--- config.mk ---
export PLATFORM = ihp-sg13g2
export DESIGN_NAME = onehot2bin_serializer
export DESIGN_NICKNAME = d
export VERILOG_FILES = /design/src/rtl/onehot2bin_serializer.sv
export SDC_FILE = /design/constraint.sdc
export NUM_CORES = 1
export LEC_CHECK = 0
export BUFFER_PORTS_ARGS = -buffer_cell sg13g2_buf_4
export CORE_MARGIN = 22
export CORE_UTILIZATION = 25
export DETAILED_ROUTE_END_ITERATION = 6
export SLEW_MARGIN = 10
export SYNTH_ARGS = -nofsm -noshare
export SYNTH_HDL_FRONTEND = slang
export SYNTH_SLANG_ARGS = --single-unit
--- constraint.sdc ---
create_clock -name clk -period 2.5 [get_ports clk]
set_clock_uncertainty 0.05 [all_clocks]
set_input_delay 0.25 -clock clk [delete_from_list [all_inputs] [get_ports clk]]
set_output_delay 0.25 -clock clk [all_outputs]
set_load 0.01 [all_outputs]
--- src/rtl/onehot2bin_serializer.sv ---
// -----------------------------------------------------------------------------
// onehot2bin_serializer
//
// Captures a one-hot (or multi-hot) request vector and serializes its set bits
// as binary indices, lowest index first, under a valid/ready handshake.
//
// Two-state machine:
//   IDLE  - waits for enable=1 with a non-zero req_in, then loads the pending
//           vector and moves to SERVE.
//   SERVE - offers the lowest pending index. Each accepted beat clears that bit.
//           The last accepted beat returns the machine to IDLE.
//           req_in and enable are ignored in this state.
//
// The outputs are decoded only from registered state and the pending vector.
// There is no combinational path from req_in to any output.
//
// Configuration:
//   ONEHOT_STRICT_EN - strict one-hot mode. A captured vector with more than one
//                      bit set raises the sticky err_multi flag. Only the lowest
//                      set bit is loaded. When undefined, every set bit is served
//                      in ascending order and err_multi is tied to 0.
//
// Parameters:
//   k          binary index width; N = 2**k request lines
//
// Ports:
//   clk        clock, rising-edge active
//   rst_n      asynchronous active-low reset
//   enable     capture qualifier (used only in IDLE)
//   req_in     [N-1:0] request vector; bit i requests index i
//   ready_in   downstream accepts idx_out when valid_out is also high
//   idx_out    [k-1:0] index currently offered
//   valid_out  idx_out holds a valid index
//   busy       captured vector still has unserved bits (state == SERVE)
//   err_multi  sticky multi-hot capture flag (strict mode only)
// -----------------------------------------------------------------------------
module onehot2bin_serializer #(
  parameter  int k = 6,
  localparam int N = 2**k
) (
  input  logic         clk,
  input  logic         rst_n,
  input  logic         enable,
  input  logic [N-1:0] req_in,
  input  logic         ready_in,
  output logic [k-1:0] idx_out,
  output logic         valid_out,
  output logic         busy,
  output logic         err_multi
);

  typedef enum logic {
    IDLE  = 1'b0,
    SERVE = 1'b1
  } state_t;

  localparam logic [N-1:0] ONE = N'(1);

  state_t       state, state_nxt;
  logic [N-1:0] pend, pend_nxt;
  logic [N-1:0] load_vec;

  // x & (x - 1) clears the lowest set bit. It is used to retire the bit just served.
`ifdef ONEHOT_STRICT_EN
  logic err_q, err_nxt;
  logic multi_hot;

  // Keep only the lowest set bit of the request vector.
  assign load_vec  = req_in & (~req_in + ONE);
  assign multi_hot = (req_in & (req_in - ONE)) != '0;
  assign err_multi = err_q;
`else
  assign load_vec  = req_in;
  assign err_multi = 1'b0;
`endif

  // ---------------------------------------------------------------------------
  // State register
  // ---------------------------------------------------------------------------
  // NOTE: sequential state is updated with non-blocking assignments, so every
  // register samples the pre-edge values of the others.
  always_ff @(posedge clk or negedge rst_n) begin
    if (!rst_n) begin
      state <= IDLE;
      pend  <= '0;
    end else begin
      state <= state_nxt;
      pend  <= pend_nxt;
    end
  end

`ifdef ONEHOT_STRICT_EN
  always_ff @(posedge clk or negedge rst_n) begin
    if (!rst_n) err_q <= 1'b0;
    else        err_q <= err_nxt;
  end
`endif

  // ---------------------------------------------------------------------------
  // Next-state logic
  // ---------------------------------------------------------------------------
  // NOTE: every signal written here gets a default first. A path that does not
  // assign a signal would otherwise infer a latch.
  always_comb begin
    state_nxt = state;
    pend_nxt  = pend;
`ifdef ONEHOT_STRICT_EN
    err_nxt   = err_q;
`endif
    unique case (state)
      IDLE: begin
        if (enable && (req_in != '0)) begin
          state_nxt = SERVE;
          pend_nxt  = load_vec;
`ifdef ONEHOT_STRICT_EN
          if (multi_hot) err_nxt = 1'b1;
`endif
        end
      end
      SERVE: begin
        // valid_out is always high in SERVE. A ready beat is therefore an
        // accepted transfer.
        if (ready_in) begin
          pend_nxt = pend & (pend - ONE);
          if ((pend & (pend - ONE)) == '0) state_nxt = IDLE;
        end
      end
      default: begin
        state_nxt = IDLE;
        pend_nxt  = '0;
      end
    endcase
  end

  // ---------------------------------------------------------------------------
  // Output decode
  // ---------------------------------------------------------------------------
  // Priority encoder for the lowest set bit. The loop runs from the top down,
  // so the lowest index is the last assignment and wins.
  always_comb begin
    idx_out   = '0;
    valid_out = 1'b0;
    busy      = 1'b0;
    if (state == SERVE) begin
      valid_out = 1'b1;
      busy      = 1'b1;
      for (int i = N - 1; i >= 0; i--) begin
        if (pend[i]) idx_out = k'(i);
      end
    end
  end

endmodule

# After elaboration in Yosys (flattened, before gate mapping)
# Cells that the tools add are included.
[classes]
bitwise = 2
muxes = 73
reduce_logical = 4
eq_ne = 2
addsub = 1
[op_table]
columns = ["operator", "count"]
rows = [
  ["two-way mux 6 bit", 65],
  ["two-way mux 64 bit", 2],
  ["case mux 64 bit (2 select lines)", 1],
  ["bitwise AND 64 bit", 1],
  ["logical NOT 64 bit", 1],
  ["nonzero test 64 bit", 1],
  ["subtractor 64 x 1 -> 64 bit, second input constant", 1],
  ["two-way mux 1 bit", 4],
  ["!= test 2 bit, second input constant", 2],
  ["case mux 1 bit (2 select lines)", 1],
  ["AND reduction 2 bit", 1],
  ["logical AND 1 bit", 1],
  ["NOT 1 bit", 1],
]
[totals]
word_cells = 84
out_inout_bits = 9
register_bits = 65
in_bits = 68

# Depth between registers and ports, before layout
# Gate-level depths: netlist of run 1.
[logic_depth]
ltp_word = 65
ltp_mapped = 12
mapped_depth_nobuf = 8

# Least setup slack after synthesis of run 1
# No wires, ideal clock.
[synth_path]
path_kind = "register -> register"
startpoint = "reg pend[1]"
endpoint = "reg state"
path_stages_with_launch = 11
setup_slack_ps = 745
required_time_ps = 2324
arrival_ps = 1579
setup_ps = 126
path_buffers = 2
cell_sequence = "dfrbpq_1 -> buf_8 -> nor4_2 -> and4_1 -> buf_8 -> nand4_1 -> or2_1 -> o21ai_1 -> and4_1 -> and4_1 -> a21oi_1"
[synth_between]
elab_chain_len = 6
[synth_lines]
columns = ["item", "line", "rtl"]
rows = [
  ["from (decl)", "60", "logic [N-1:0] pend, pend_nxt;"],
  ["from (signal assigned)", "88", "pend <= pend_nxt;"],
  ["subtractor 64 x 1 -> 64 bit", "125", "if ((pend & (pend - ONE)) == '0) state_nxt = IDLE;"],
  ["bitwise AND 64 bit *", "125", ""],
  ["logical NOT 64 bit *", "125", ""],
  ["two-way mux 1 bit *", "125", ""],
  ["two-way mux 1 bit *", "123", "if (ready_in) begin"],
  ["case mux 1 bit (2 select lines) *", "110", "unique case (state)"],
  ["via state_nxt", "59", "state_t state, state_nxt;"],
  ["to (signal assigned)", "87", "state <= state_nxt;"],
  ["to (decl)", "59", ""],
]
# Mark *: on every way through the listed nets, which the timed path passes. The rest lies on a longest branch.
# A chain may end at the register's enable or synchronous reset.

# Final worst setup path of run 1
[layout_path]
startpoint = "reg pend[60]"
endpoint = "out idx_out[1]"
[layout_between]
elab_chain_len = 62
[layout_lines]
columns = ["item", "line", "rtl"]
rows = [
  ["two-way mux 6 bit (61 in a row)", "148", "if (pend[i]) idx_out = k'(i);"],
  ["two-way mux 6 bit", "144", "if (state == SERVE) begin"],
  ["to (decl)", "46", "output logic [k-1:0] idx_out,"],
]
# Every way passes these cells.

==> impl_metrics.env, run 1 <==
export IMPL_status="complete, but fails checks"
export IMPL_violations="max-fanout violations"
export IMPL_setup_violations=0
export IMPL_finalHoldViolCount=0
export IMPL_layout_common_cells="108 x o21ai_1, 101 x inv_1, 75 x buf_4"
export IMPL_area_growth_syn_to_layout_pct=18.6
export IMPL_cts_setup_buffers=0
export IMPL_dieHeight_um=236
export IMPL_end_kind="output pin"
export IMPL_coreArea_um2=36100
export IMPL_cts_root_buf="buf_8"
export IMPL_antenna_found_initial=0
export IMPL_die_area_um2=55500
export IMPL_hold_path_class="in2reg"
export IMPL_antennaDiodeCount=0
export IMPL_tap_cells=0
export IMPL_ys_seq_area_frac=0.347
export IMPL_drt_first_pass_iters=4
export IMPL_power_density_nw_per_um2=479
export IMPL_ys_top_cells_by_area="dfrbpq_1 35%, o21ai_1 11%, a22oi_1 7.2%"
export IMPL_final_area_um2=10900
export IMPL_placement_rows=50
export IMPL_syn_area_per_cell_um2=12.7
export IMPL_wl_metal4_um=1830
export IMPL_drv_fanout=1
export IMPL_yosys_cell_types_count=29
export IMPL_numPortBuffers=75
export IMPL_startpoint_type="flip-flop"
export IMPL_gp_congestion=0.522
export IMPL_place_area_um2=10000
export IMPL_clock_sinks=65
export IMPL_tightest_slew_ns=0.503
export IMPL_cts_resized=0
export IMPL_drv_slew=0
export IMPL_drive_above_1_share=0.125
export IMPL_power_total_mw=5.20
export IMPL_syn_area_um2=9170
export IMPL_synth_seq_cells=65
export IMPL_insertion_delay_ns=0.30
export IMPL_grt_pass1_wl_um=39600
export IMPL_via_per_inst=7.06
export IMPL_path_max_fanout=6
export IMPL_finalSetupTns_ns=0
export IMPL_maxCapViolCount=0
export IMPL_p_leak_nw=1620
export IMPL_clk_path_buf_depth=2
export IMPL_hold_slack_ns=0.0735
export IMPL_synth_fp_nets=790
export IMPL_yosysTopAreaCellShare=0.347
export IMPL_fin_crit_ns=2.22
export IMPL_clock_fmax_ghz=0.451
export IMPL_clkTransAtPathRegs_ns=0.03
export IMPL_initial_core_util=0.254
export IMPL_rsz0062_at_grt="false"
export IMPL_netlist_instances=722
export IMPL_yosysTopAreaCell="dfrbpq_1"
export IMPL_slew_headroom=0.799
export IMPL_grt_pass1_vias=5638
export IMPL_setup_worst_path_class="reg2out"
export IMPL_drt_initial_drc_count=520
export IMPL_wl_um=26600
export IMPL_grt_max_degree=17
export IMPL_ant_nets=0
export IMPL_final_common_cell="o21ai_1"
export IMPL_yosys_warnings=1
export IMPL_irDropWorstVdd_mv=13.7
export IMPL_hpwlAfterDp_um=21700
export IMPL_drc=0
export IMPL_nets=866
export IMPL_cts_tree="done"
export IMPL_grt_overflow=0
export IMPL_htreeDepth=4
export IMPL_cts_buffers=17
export IMPL_die_w_um=236
export IMPL_drt_metal2_wl_um=13400
export IMPL_wl_metal3_um=11300
export IMPL_holdBufCountCts=0
export IMPL_num_io_pins=77
export IMPL_wire_per_inst_um=32.8
export IMPL_fin_crit_sh=0.887
export IMPL_cp_data_arrival_time_ns=1.92
export IMPL_vias=5728
export IMPL_track_usage=0.0638
export IMPL_cp_required_ns=2.20
-- where the power goes --
part	internal [mW]	switching, mW
registers	1.80	0.314
clock network	0.975	0.416
logic	0.696	1.00
-- flip-flops by register name, summed over array words and instances (netlist names) --
register	count
pend	64
state	1
-- final timing paths --
| path | start | end | slack (ns) | cells past startpoint |
|---|---|---|---|---|
| setup / recovery | pend[60] | idx_out[1] | 0.28 | 9 |
| min in group asynchronous | rst_n | pend[61] | 0.10 | 1 |
| hold / removal | req_in[0] | pend[0] | 0.07 | 3 |
| hold reg to reg | pend[51] | pend[51] | 0.28 | 2 |
| max in group asynchronous | rst_n | pend[13] | 1.57 | 4 |
| setup reg to reg | pend[8] | state | 0.39 | 9 |
-- cell families after synthesis --
logic type,Yosys count,synth area share
buf+inv,162,0.121
other cells,1,0.000792
simple gates,252,0.263
mux,6,0.0119
flops,65,0.347
compound gates,236,0.256
-- routing by layer --
metal,track usage,up-vias,share of wire
Metal1,-,2765,-
Metal2,0.159,2725,0.50
Metal3,0.0980,231,0.42
Metal4,0.00549,7,0.069
Metal5,0,-,0.0032
-- cell type report --
class / instances / area, um^2
Clock buffer: 17 / 749
Tie cell: 1 / 7.26
Inverter: 86 / 468
Sequential cell: 65 / 3180
Timing Repair Buffer: 133 / 1510
Multi-Input combinational cell: 494 / 4870
Fill cell: 2490 / 25200
Clock inverter: 15 / 81.6
-- worst max-delay path: stages (launching register included) --
cell and delay [ns]:
dfrbpq_1 0.22, or2_1 0.15, o21ai_1 0.11, a21oi_1 0.09
nor3_1 0.09, o21ai_1 0.12, a221oi_1 0.27, o21ai_1 0.17
a221oi_1 0.23, buf_4 0.16
-- through the flow --
stage                     cells   util  worst slack (ns)
after CTS                   811  0.301             0.218
final                       811  0.301             0.283
after floorplan             722      -             0.745
after global placement      779  0.278            0.0974
after global routing        811  0.301            0.0744
after detailed placement    779  0.278             0.112
-- synthesized netlist by cell type (all sizes together) --
cell / number
nand3b: 3
nand3: 18
nand2: 47
a22oi: 61
tielo: 1
nand4: 16
or3: 2
o21ai: 108
nand2b: 7
a21oi: 43
a21o: 21
nor4: 41
buf: 76
a221oi: 3
or4: 10
nor2: 43
and4: 6
or2: 15
nor3: 27
mux2: 6
inv: 86
nor2b: 11
dfrbpq: 65
and2: 6
Note: power is estimated with default switching activity, not from simulation.
==> run 2: changes to the inputs <==
- PLACE_DENSITY_LB_ADDON: default -> 0.3
- clock period: 2.5 -> 2.1 ns (I/O delays scaled with it)
==> run 2 against run 1 <==
Net effect:
- final cell count grew 8.3%
- clock-buffer cell count unchanged
- power grew 23%
- combinational power is 39% higher
- global-route usage rose by 0.49 points
- the flow still finishes with violations (max-fanout violations)
- wire length rose by 7.4%
- critical path type unchanged
- via count up 2.7%
- final area is 5.1% higher
==> impl_metrics.env, run 2 (synthesized netlist as in run 1, its figures left out) <==
export IMPL_htreeDepth=4
export IMPL_cp_data_arrival_time_ns=1.75
export IMPL_fin_crit_sh=0.956
export IMPL_clock_fmax_ghz=0.498
export IMPL_p_leak_nw=1590
export IMPL_final_common_cell="buf_1"
export IMPL_grt_max_degree=17
export IMPL_r2r_cells=9
export IMPL_drv_slew=0
export IMPL_setup_violations=0
export IMPL_area_growth_syn_to_layout_pct=24.6
export IMPL_drv_fanout=1
export IMPL_hold_path_class="in2reg"
export IMPL_drt_initial_drc_count=428
export IMPL_path_max_fanout=6
export IMPL_violations="max-fanout violations"
export IMPL_combinationalPowerShare=0.370
export IMPL_hold_end="pend[0]"
export IMPL_clock_sinks=65
export IMPL_r2r_start="pend[20]"
export IMPL_finalHoldViolCount=0
export IMPL_cts_root_buf="buf_8"
export IMPL_num_io_pins=77
export IMPL_largest_reg_flops=64
export IMPL_grt_overflow=0
export IMPL_coreArea_um2=36100
export IMPL_finalSetupTns_ns=0
export IMPL_ff2ff_setup_slack_ns=0.10
export IMPL_die_w_um=236
export IMPL_intPower_mw=4.25
export IMPL_layout_common_cells="119 x buf_1, 108 x o21ai_1, 101 x inv_1"
export IMPL_power_density_nw_per_um2=559
export IMPL_cts_tree="done"
export IMPL_ant_nets=0
export IMPL_gp_congestion=0.506
export IMPL_min_from="req_in[0]"
export IMPL_wl_um=28600
export IMPL_power_frac_seq=0.372
export IMPL_setup_slack_ns=0.0916
export IMPL_hold_depth=3
export IMPL_setup_worst_path_class="reg2out"
export IMPL_irDropWorstVdd_mv=15.3
export IMPL_reg_top3="pend (64), state (1)"
export IMPL_cp_required_ns=1.84
export IMPL_drt_metal2_wl_um=14300
export IMPL_reg2reg_to="state"
export IMPL_initial_core_util=0.254
export IMPL_final_area_um2=11400
export IMPL_nets=933
export IMPL_maxCapViolCount=0
export IMPL_switchingPower_mw=2.14
export IMPL_cts_buffers=17
export IMPL_clkTransAtPathRegs_ns=0.03
export IMPL_insertion_delay_ns=0.30
export IMPL_track_usage=0.0687
export IMPL_wl_metal3_um=12800
export IMPL_startpoint_type="flip-flop"
export IMPL_vias=5882
export IMPL_hpwlAfterDp_um=23600
export IMPL_wire_per_inst_um=32.5
export IMPL_netSwitchingFraction=0.335
export IMPL_rsz0062_at_grt="true"
export IMPL_placement_rows=50
export IMPL_via_per_inst=6.70
export IMPL_antennaDiodeCount=0
export IMPL_clockPowerShare=0.258
export IMPL_place_area_um2=10500
export IMPL_die_area_um2=55500
export IMPL_tightest_slew_ns=0.404
export IMPL_tap_cells=0
export IMPL_antenna_found_initial=0
export IMPL_regMostFlops="pend"
export IMPL_wl_metal4_um=1450
export IMPL_clk_path_buf_depth=2
export IMPL_drive_above_1_share=0.130
export IMPL_grt_pass1_wl_um=42100
export IMPL_fillers=2493
export IMPL_numPortBuffers=75
export IMPL_drc=0
export IMPL_dp_slack_ns=-0.182
export IMPL_status="complete, but fails checks"
export IMPL_drt_first_pass_iters=5
export IMPL_end_kind="output pin"
export IMPL_slew_headroom=0.839
export IMPL_fin_crit_ns=2.01
export IMPL_grt_pass1_vias=5873
export IMPL_dieHeight_um=236
==> run 2: cell count changes in the layout (fill, tap and decap cells not counted), sizes merged <==
cell  change
buf      +67
==> run 2: how the worst max path moves through the flow <==
stage          startpoint         end  slack [ns]  cells after the start
4_1_cts          pend[61]  idx_out[1]       0.008                      9
2_1_floorplan     pend[1]       state        0.35                     10
5_1_grt          pend[60]  idx_out[1]       -0.04                      9
3_3_place_gp   req_in[38]    pend[42]       -0.18                     10
6_report         pend[60]  idx_out[1]        0.09                      9
3_5_place_dp   req_in[38]    pend[42]       -0.18                     10
==> run 2: cell type report <==
cell class,count,area (um^2),share of cell area
multi-input combinational,494,4910,0.430
sequential,65,3190,0.279
timing repair buffer,200,2020,0.177
clock buffer,17,749,0.0656
inverter,86,468,0.0410
clock inverter,15,81.6,0.00715
tie,1,7.26,0.000635
==> run 2: routing by layer <==
layer   GRT usage  up-vias  share of wire
Metal1          -     2895              -
Metal4   0.000796        2          0.051
Metal2      0.171     2792           0.50
Metal5          0        -        0.00021
Metal3      0.109      193           0.45
==> run 2: timing repair <==
action | CTS | global route
pin swaps | 0 | 6
hold buffers | 0 | 0
endpoints found under the setup margin | 1 | 5
gates resized for setup | 1 | 7
endpoints found under the hold margin | 0 | 0
setup buffers | 0 | 2
cloned | 0 | 0
==> run 2: per-stage QoR <==
step                      utilization  cells  total power [mW]  hold WS, ns
after floorplan                     -    722              3.86        0.240
after global placement          0.292    844              4.69        0.272
after detailed placement        0.292    844              4.67        0.273
after CTS                       0.315    876              6.34       0.0135
after global routing            0.316    878              6.74      0.00467
final                           0.316    878              6.39       0.0399
==> run 2: worst max-delay path, stage by stage, from the launching register on <==
cell,delay (ns)
dfrbpq_2,0.20
or2_1,0.14
o21ai_1,0.10
a21oi_1,0.09
nor3_2,0.08
o21ai_1,0.08
a221oi_1,0.25
o21ai_1,0.14
a221oi_1,0.21
buf_4,0.16
==> run 2: power groups by stage <==
stage	Clock, mW	Combinational, mW	Sequential (mW)
after floorplan	0	1.61	2.25
after global placement	0	2.32	2.37
after detailed placement	0	2.30	2.37
after CTS	1.67	2.32	2.36
after global routing	1.73	2.62	2.40
final	1.65	2.36	2.37
==> run 3: changes to the inputs <==
- PLACE_DENSITY: default -> 0.48
- PLACE_DENSITY_LB_ADDON: 0.3 -> default
- SKIP_CTS_REPAIR_TIMING: default -> 1
==> run 3 against run 2 <==
Net effect:
- highest routed layer unchanged
- clock-buffer cell count stayed put
- sequential share of layout area is 0.36 points lower
- the run ends with max-fanout violations, negative setup slack unresolved
- final cell count is 1.6% higher
- first-iteration DRC count down 21%
- wire length increased by 3.9%
- global-route usage grew 0.29 points
==> impl_metrics.env, run 3 (synthesized netlist as in run 1, its figures left out) <==
export IMPL_drc=0
export IMPL_grt_max_degree=17
export IMPL_wl_um=29700
export IMPL_cp_required_ns=1.84
export IMPL_dieHeight_um=236
export IMPL_coreArea_um2=36100
export IMPL_tap_cells=0
export IMPL_clk_path_buf_depth=2
export IMPL_initial_core_util=0.254
export IMPL_nets=947
export IMPL_grt_pass1_wl_um=43600
export IMPL_rsz0062_at_grt="true"
export IMPL_irDropWorstVdd_mv=5.47
export IMPL_drt_first_pass_iters=4
export IMPL_hpwlAfterDp_um=24600
export IMPL_cpMostUsedCell="o21ai_1"
export IMPL_violations="max-fanout violations, negative setup slack"
export IMPL_wire_per_inst_um=33.3
export IMPL_crit_chain="or2_1, o21ai_1, a21oi_1, nor3_2, o21ai_1, a221oi_1, o21ai_1, a221oi_1, buf_4"
export IMPL_tightest_slew_ns=0.566
export IMPL_clkTransAtPathRegs_ns=0.03
export IMPL_post_place_cells=853
export IMPL_htreeDepth=4
export IMPL_status="complete, but fails checks"
export IMPL_end_kind="output pin"
export IMPL_cts_buffers=17
export IMPL_cp_data_arrival_time_ns=1.95
export IMPL_die_w_um=236
export IMPL_cts_root_buf="buf_8"
export IMPL_vias=5832
export IMPL_cp_top_family="compound AO/OA/AOI/OAI gates"
export IMPL_gp_congestion=0.504
export IMPL_slowest_delay_ns=0.29
export IMPL_crit_path_top_delay_cell="a221oi_1"
export IMPL_drv_slew=0
export IMPL_maxCapViolCount=0
export IMPL_via_per_inst=6.54
export IMPL_hold_slack_ns=0.0509
export IMPL_drv_fanout=1
export IMPL_setup_slack_ns=-0.111
export IMPL_drive_above_1_share=0.133
export IMPL_numPortBuffers=75
export IMPL_timing_critical_path_buf_inv=1
export IMPL_final_area_um2=11600
export IMPL_clock_sinks=65
export IMPL_antenna_found_initial=0
export IMPL_fin_cells=892
export IMPL_power_total_mw=6.46
export IMPL_largest_reg_flops=64
export IMPL_hold_path_class="in2reg"
export IMPL_ff2ff_setup_slack_ns=0.17
export IMPL_setup_violations=1
export IMPL_fin_crit_ns=2.21
export IMPL_drt_initial_drc_count=339
export IMPL_fillers=2521
export IMPL_place_area_um2=10600
export IMPL_path_max_fanout=4
export IMPL_final_common_cell="buf_1"
export IMPL_final_core_util=0.321
export IMPL_finalHoldViolCount=0
export IMPL_power_density_nw_per_um2=558
export IMPL_startpoint_type="flip-flop"
export IMPL_cts_tree="done"
export IMPL_placement_rows=50
export IMPL_insertion_delay_ns=0.30
export IMPL_ant_nets=0
export IMPL_p_leak_nw=1570
export IMPL_track_usage=0.0715
export IMPL_setup_worst_path_class="reg2out"
export IMPL_antennaDiodeCount=0
export IMPL_reg_top3="pend (64), state (1)"
export IMPL_area_growth_syn_to_layout_pct=26.2
export IMPL_dp_slack_ns=-0.216
export IMPL_slew_headroom=0.774
export IMPL_layout_common_cells="125 x buf_1, 108 x o21ai_1, 101 x inv_1"
export IMPL_grt_overflow=0
export IMPL_regMostFlops="pend"
export IMPL_die_area_um2=55500
export IMPL_clock_fmax_ghz=0.452
export IMPL_num_io_pins=77
export IMPL_finalSetupTns_ns=-0.111
export IMPL_grt_pass1_vias=6015
export IMPL_fin_crit_sh=1.05
==> run 3: final timing paths <==
| check | from | endpoint | depth (start not counted) |
|---|---|---|---|
| worst max-delay path | pend[60] | idx_out[1] | 9 |
| worst min-delay path | req_in[42] | pend[42] | 3 |
| worst max register to register | pend[23] | state | 8 |
| worst min register to register | pend[61] | pend[61] | 2 |
| max in group asynchronous | rst_n | pend[16] | 3 |
| min in group asynchronous | rst_n | pend[63] | 1 |
==> run 3: metal layers <==
| layer | up-vias | GRT usage | wire [um] |
|---|---|---|---|
| Metal5 | - | 0 | 46 |
| Metal4 | 4 | 0 | 1030 |
| Metal3 | 154 | 0.118 | 13500 |
| Metal2 | 2746 | 0.175 | 15100 |
| Metal1 | 2928 | - | - |
==> run 3: layout make-up <==
cell class | count | area, um^2 | area share
repair buffers | 214 | 2180 | 0.188
clock inverters | 15 | 81.6 | 0.00705
clock buffers | 17 | 749 | 0.0647
flip-flops and latches | 65 | 3190 | 0.275
multi-input cells | 494 | 4900 | 0.423
tie cells | 1 | 7.26 | 0.000627
inverters | 86 | 468 | 0.0404
==> run 3: tightest hold or removal path, cell delays in order <==
cell     delay (ns)
buf_4          0.06
a22oi_1        0.07
inv_1          0.03
==> run 3: report_power, final <==
part / total, mW / internal [mW] / switching (mW)
clock: 1.65 / 1.16 / 0.488
combinational: 2.47 / 0.977 / 1.49
sequential: 2.34 / 2.14 / 0.198
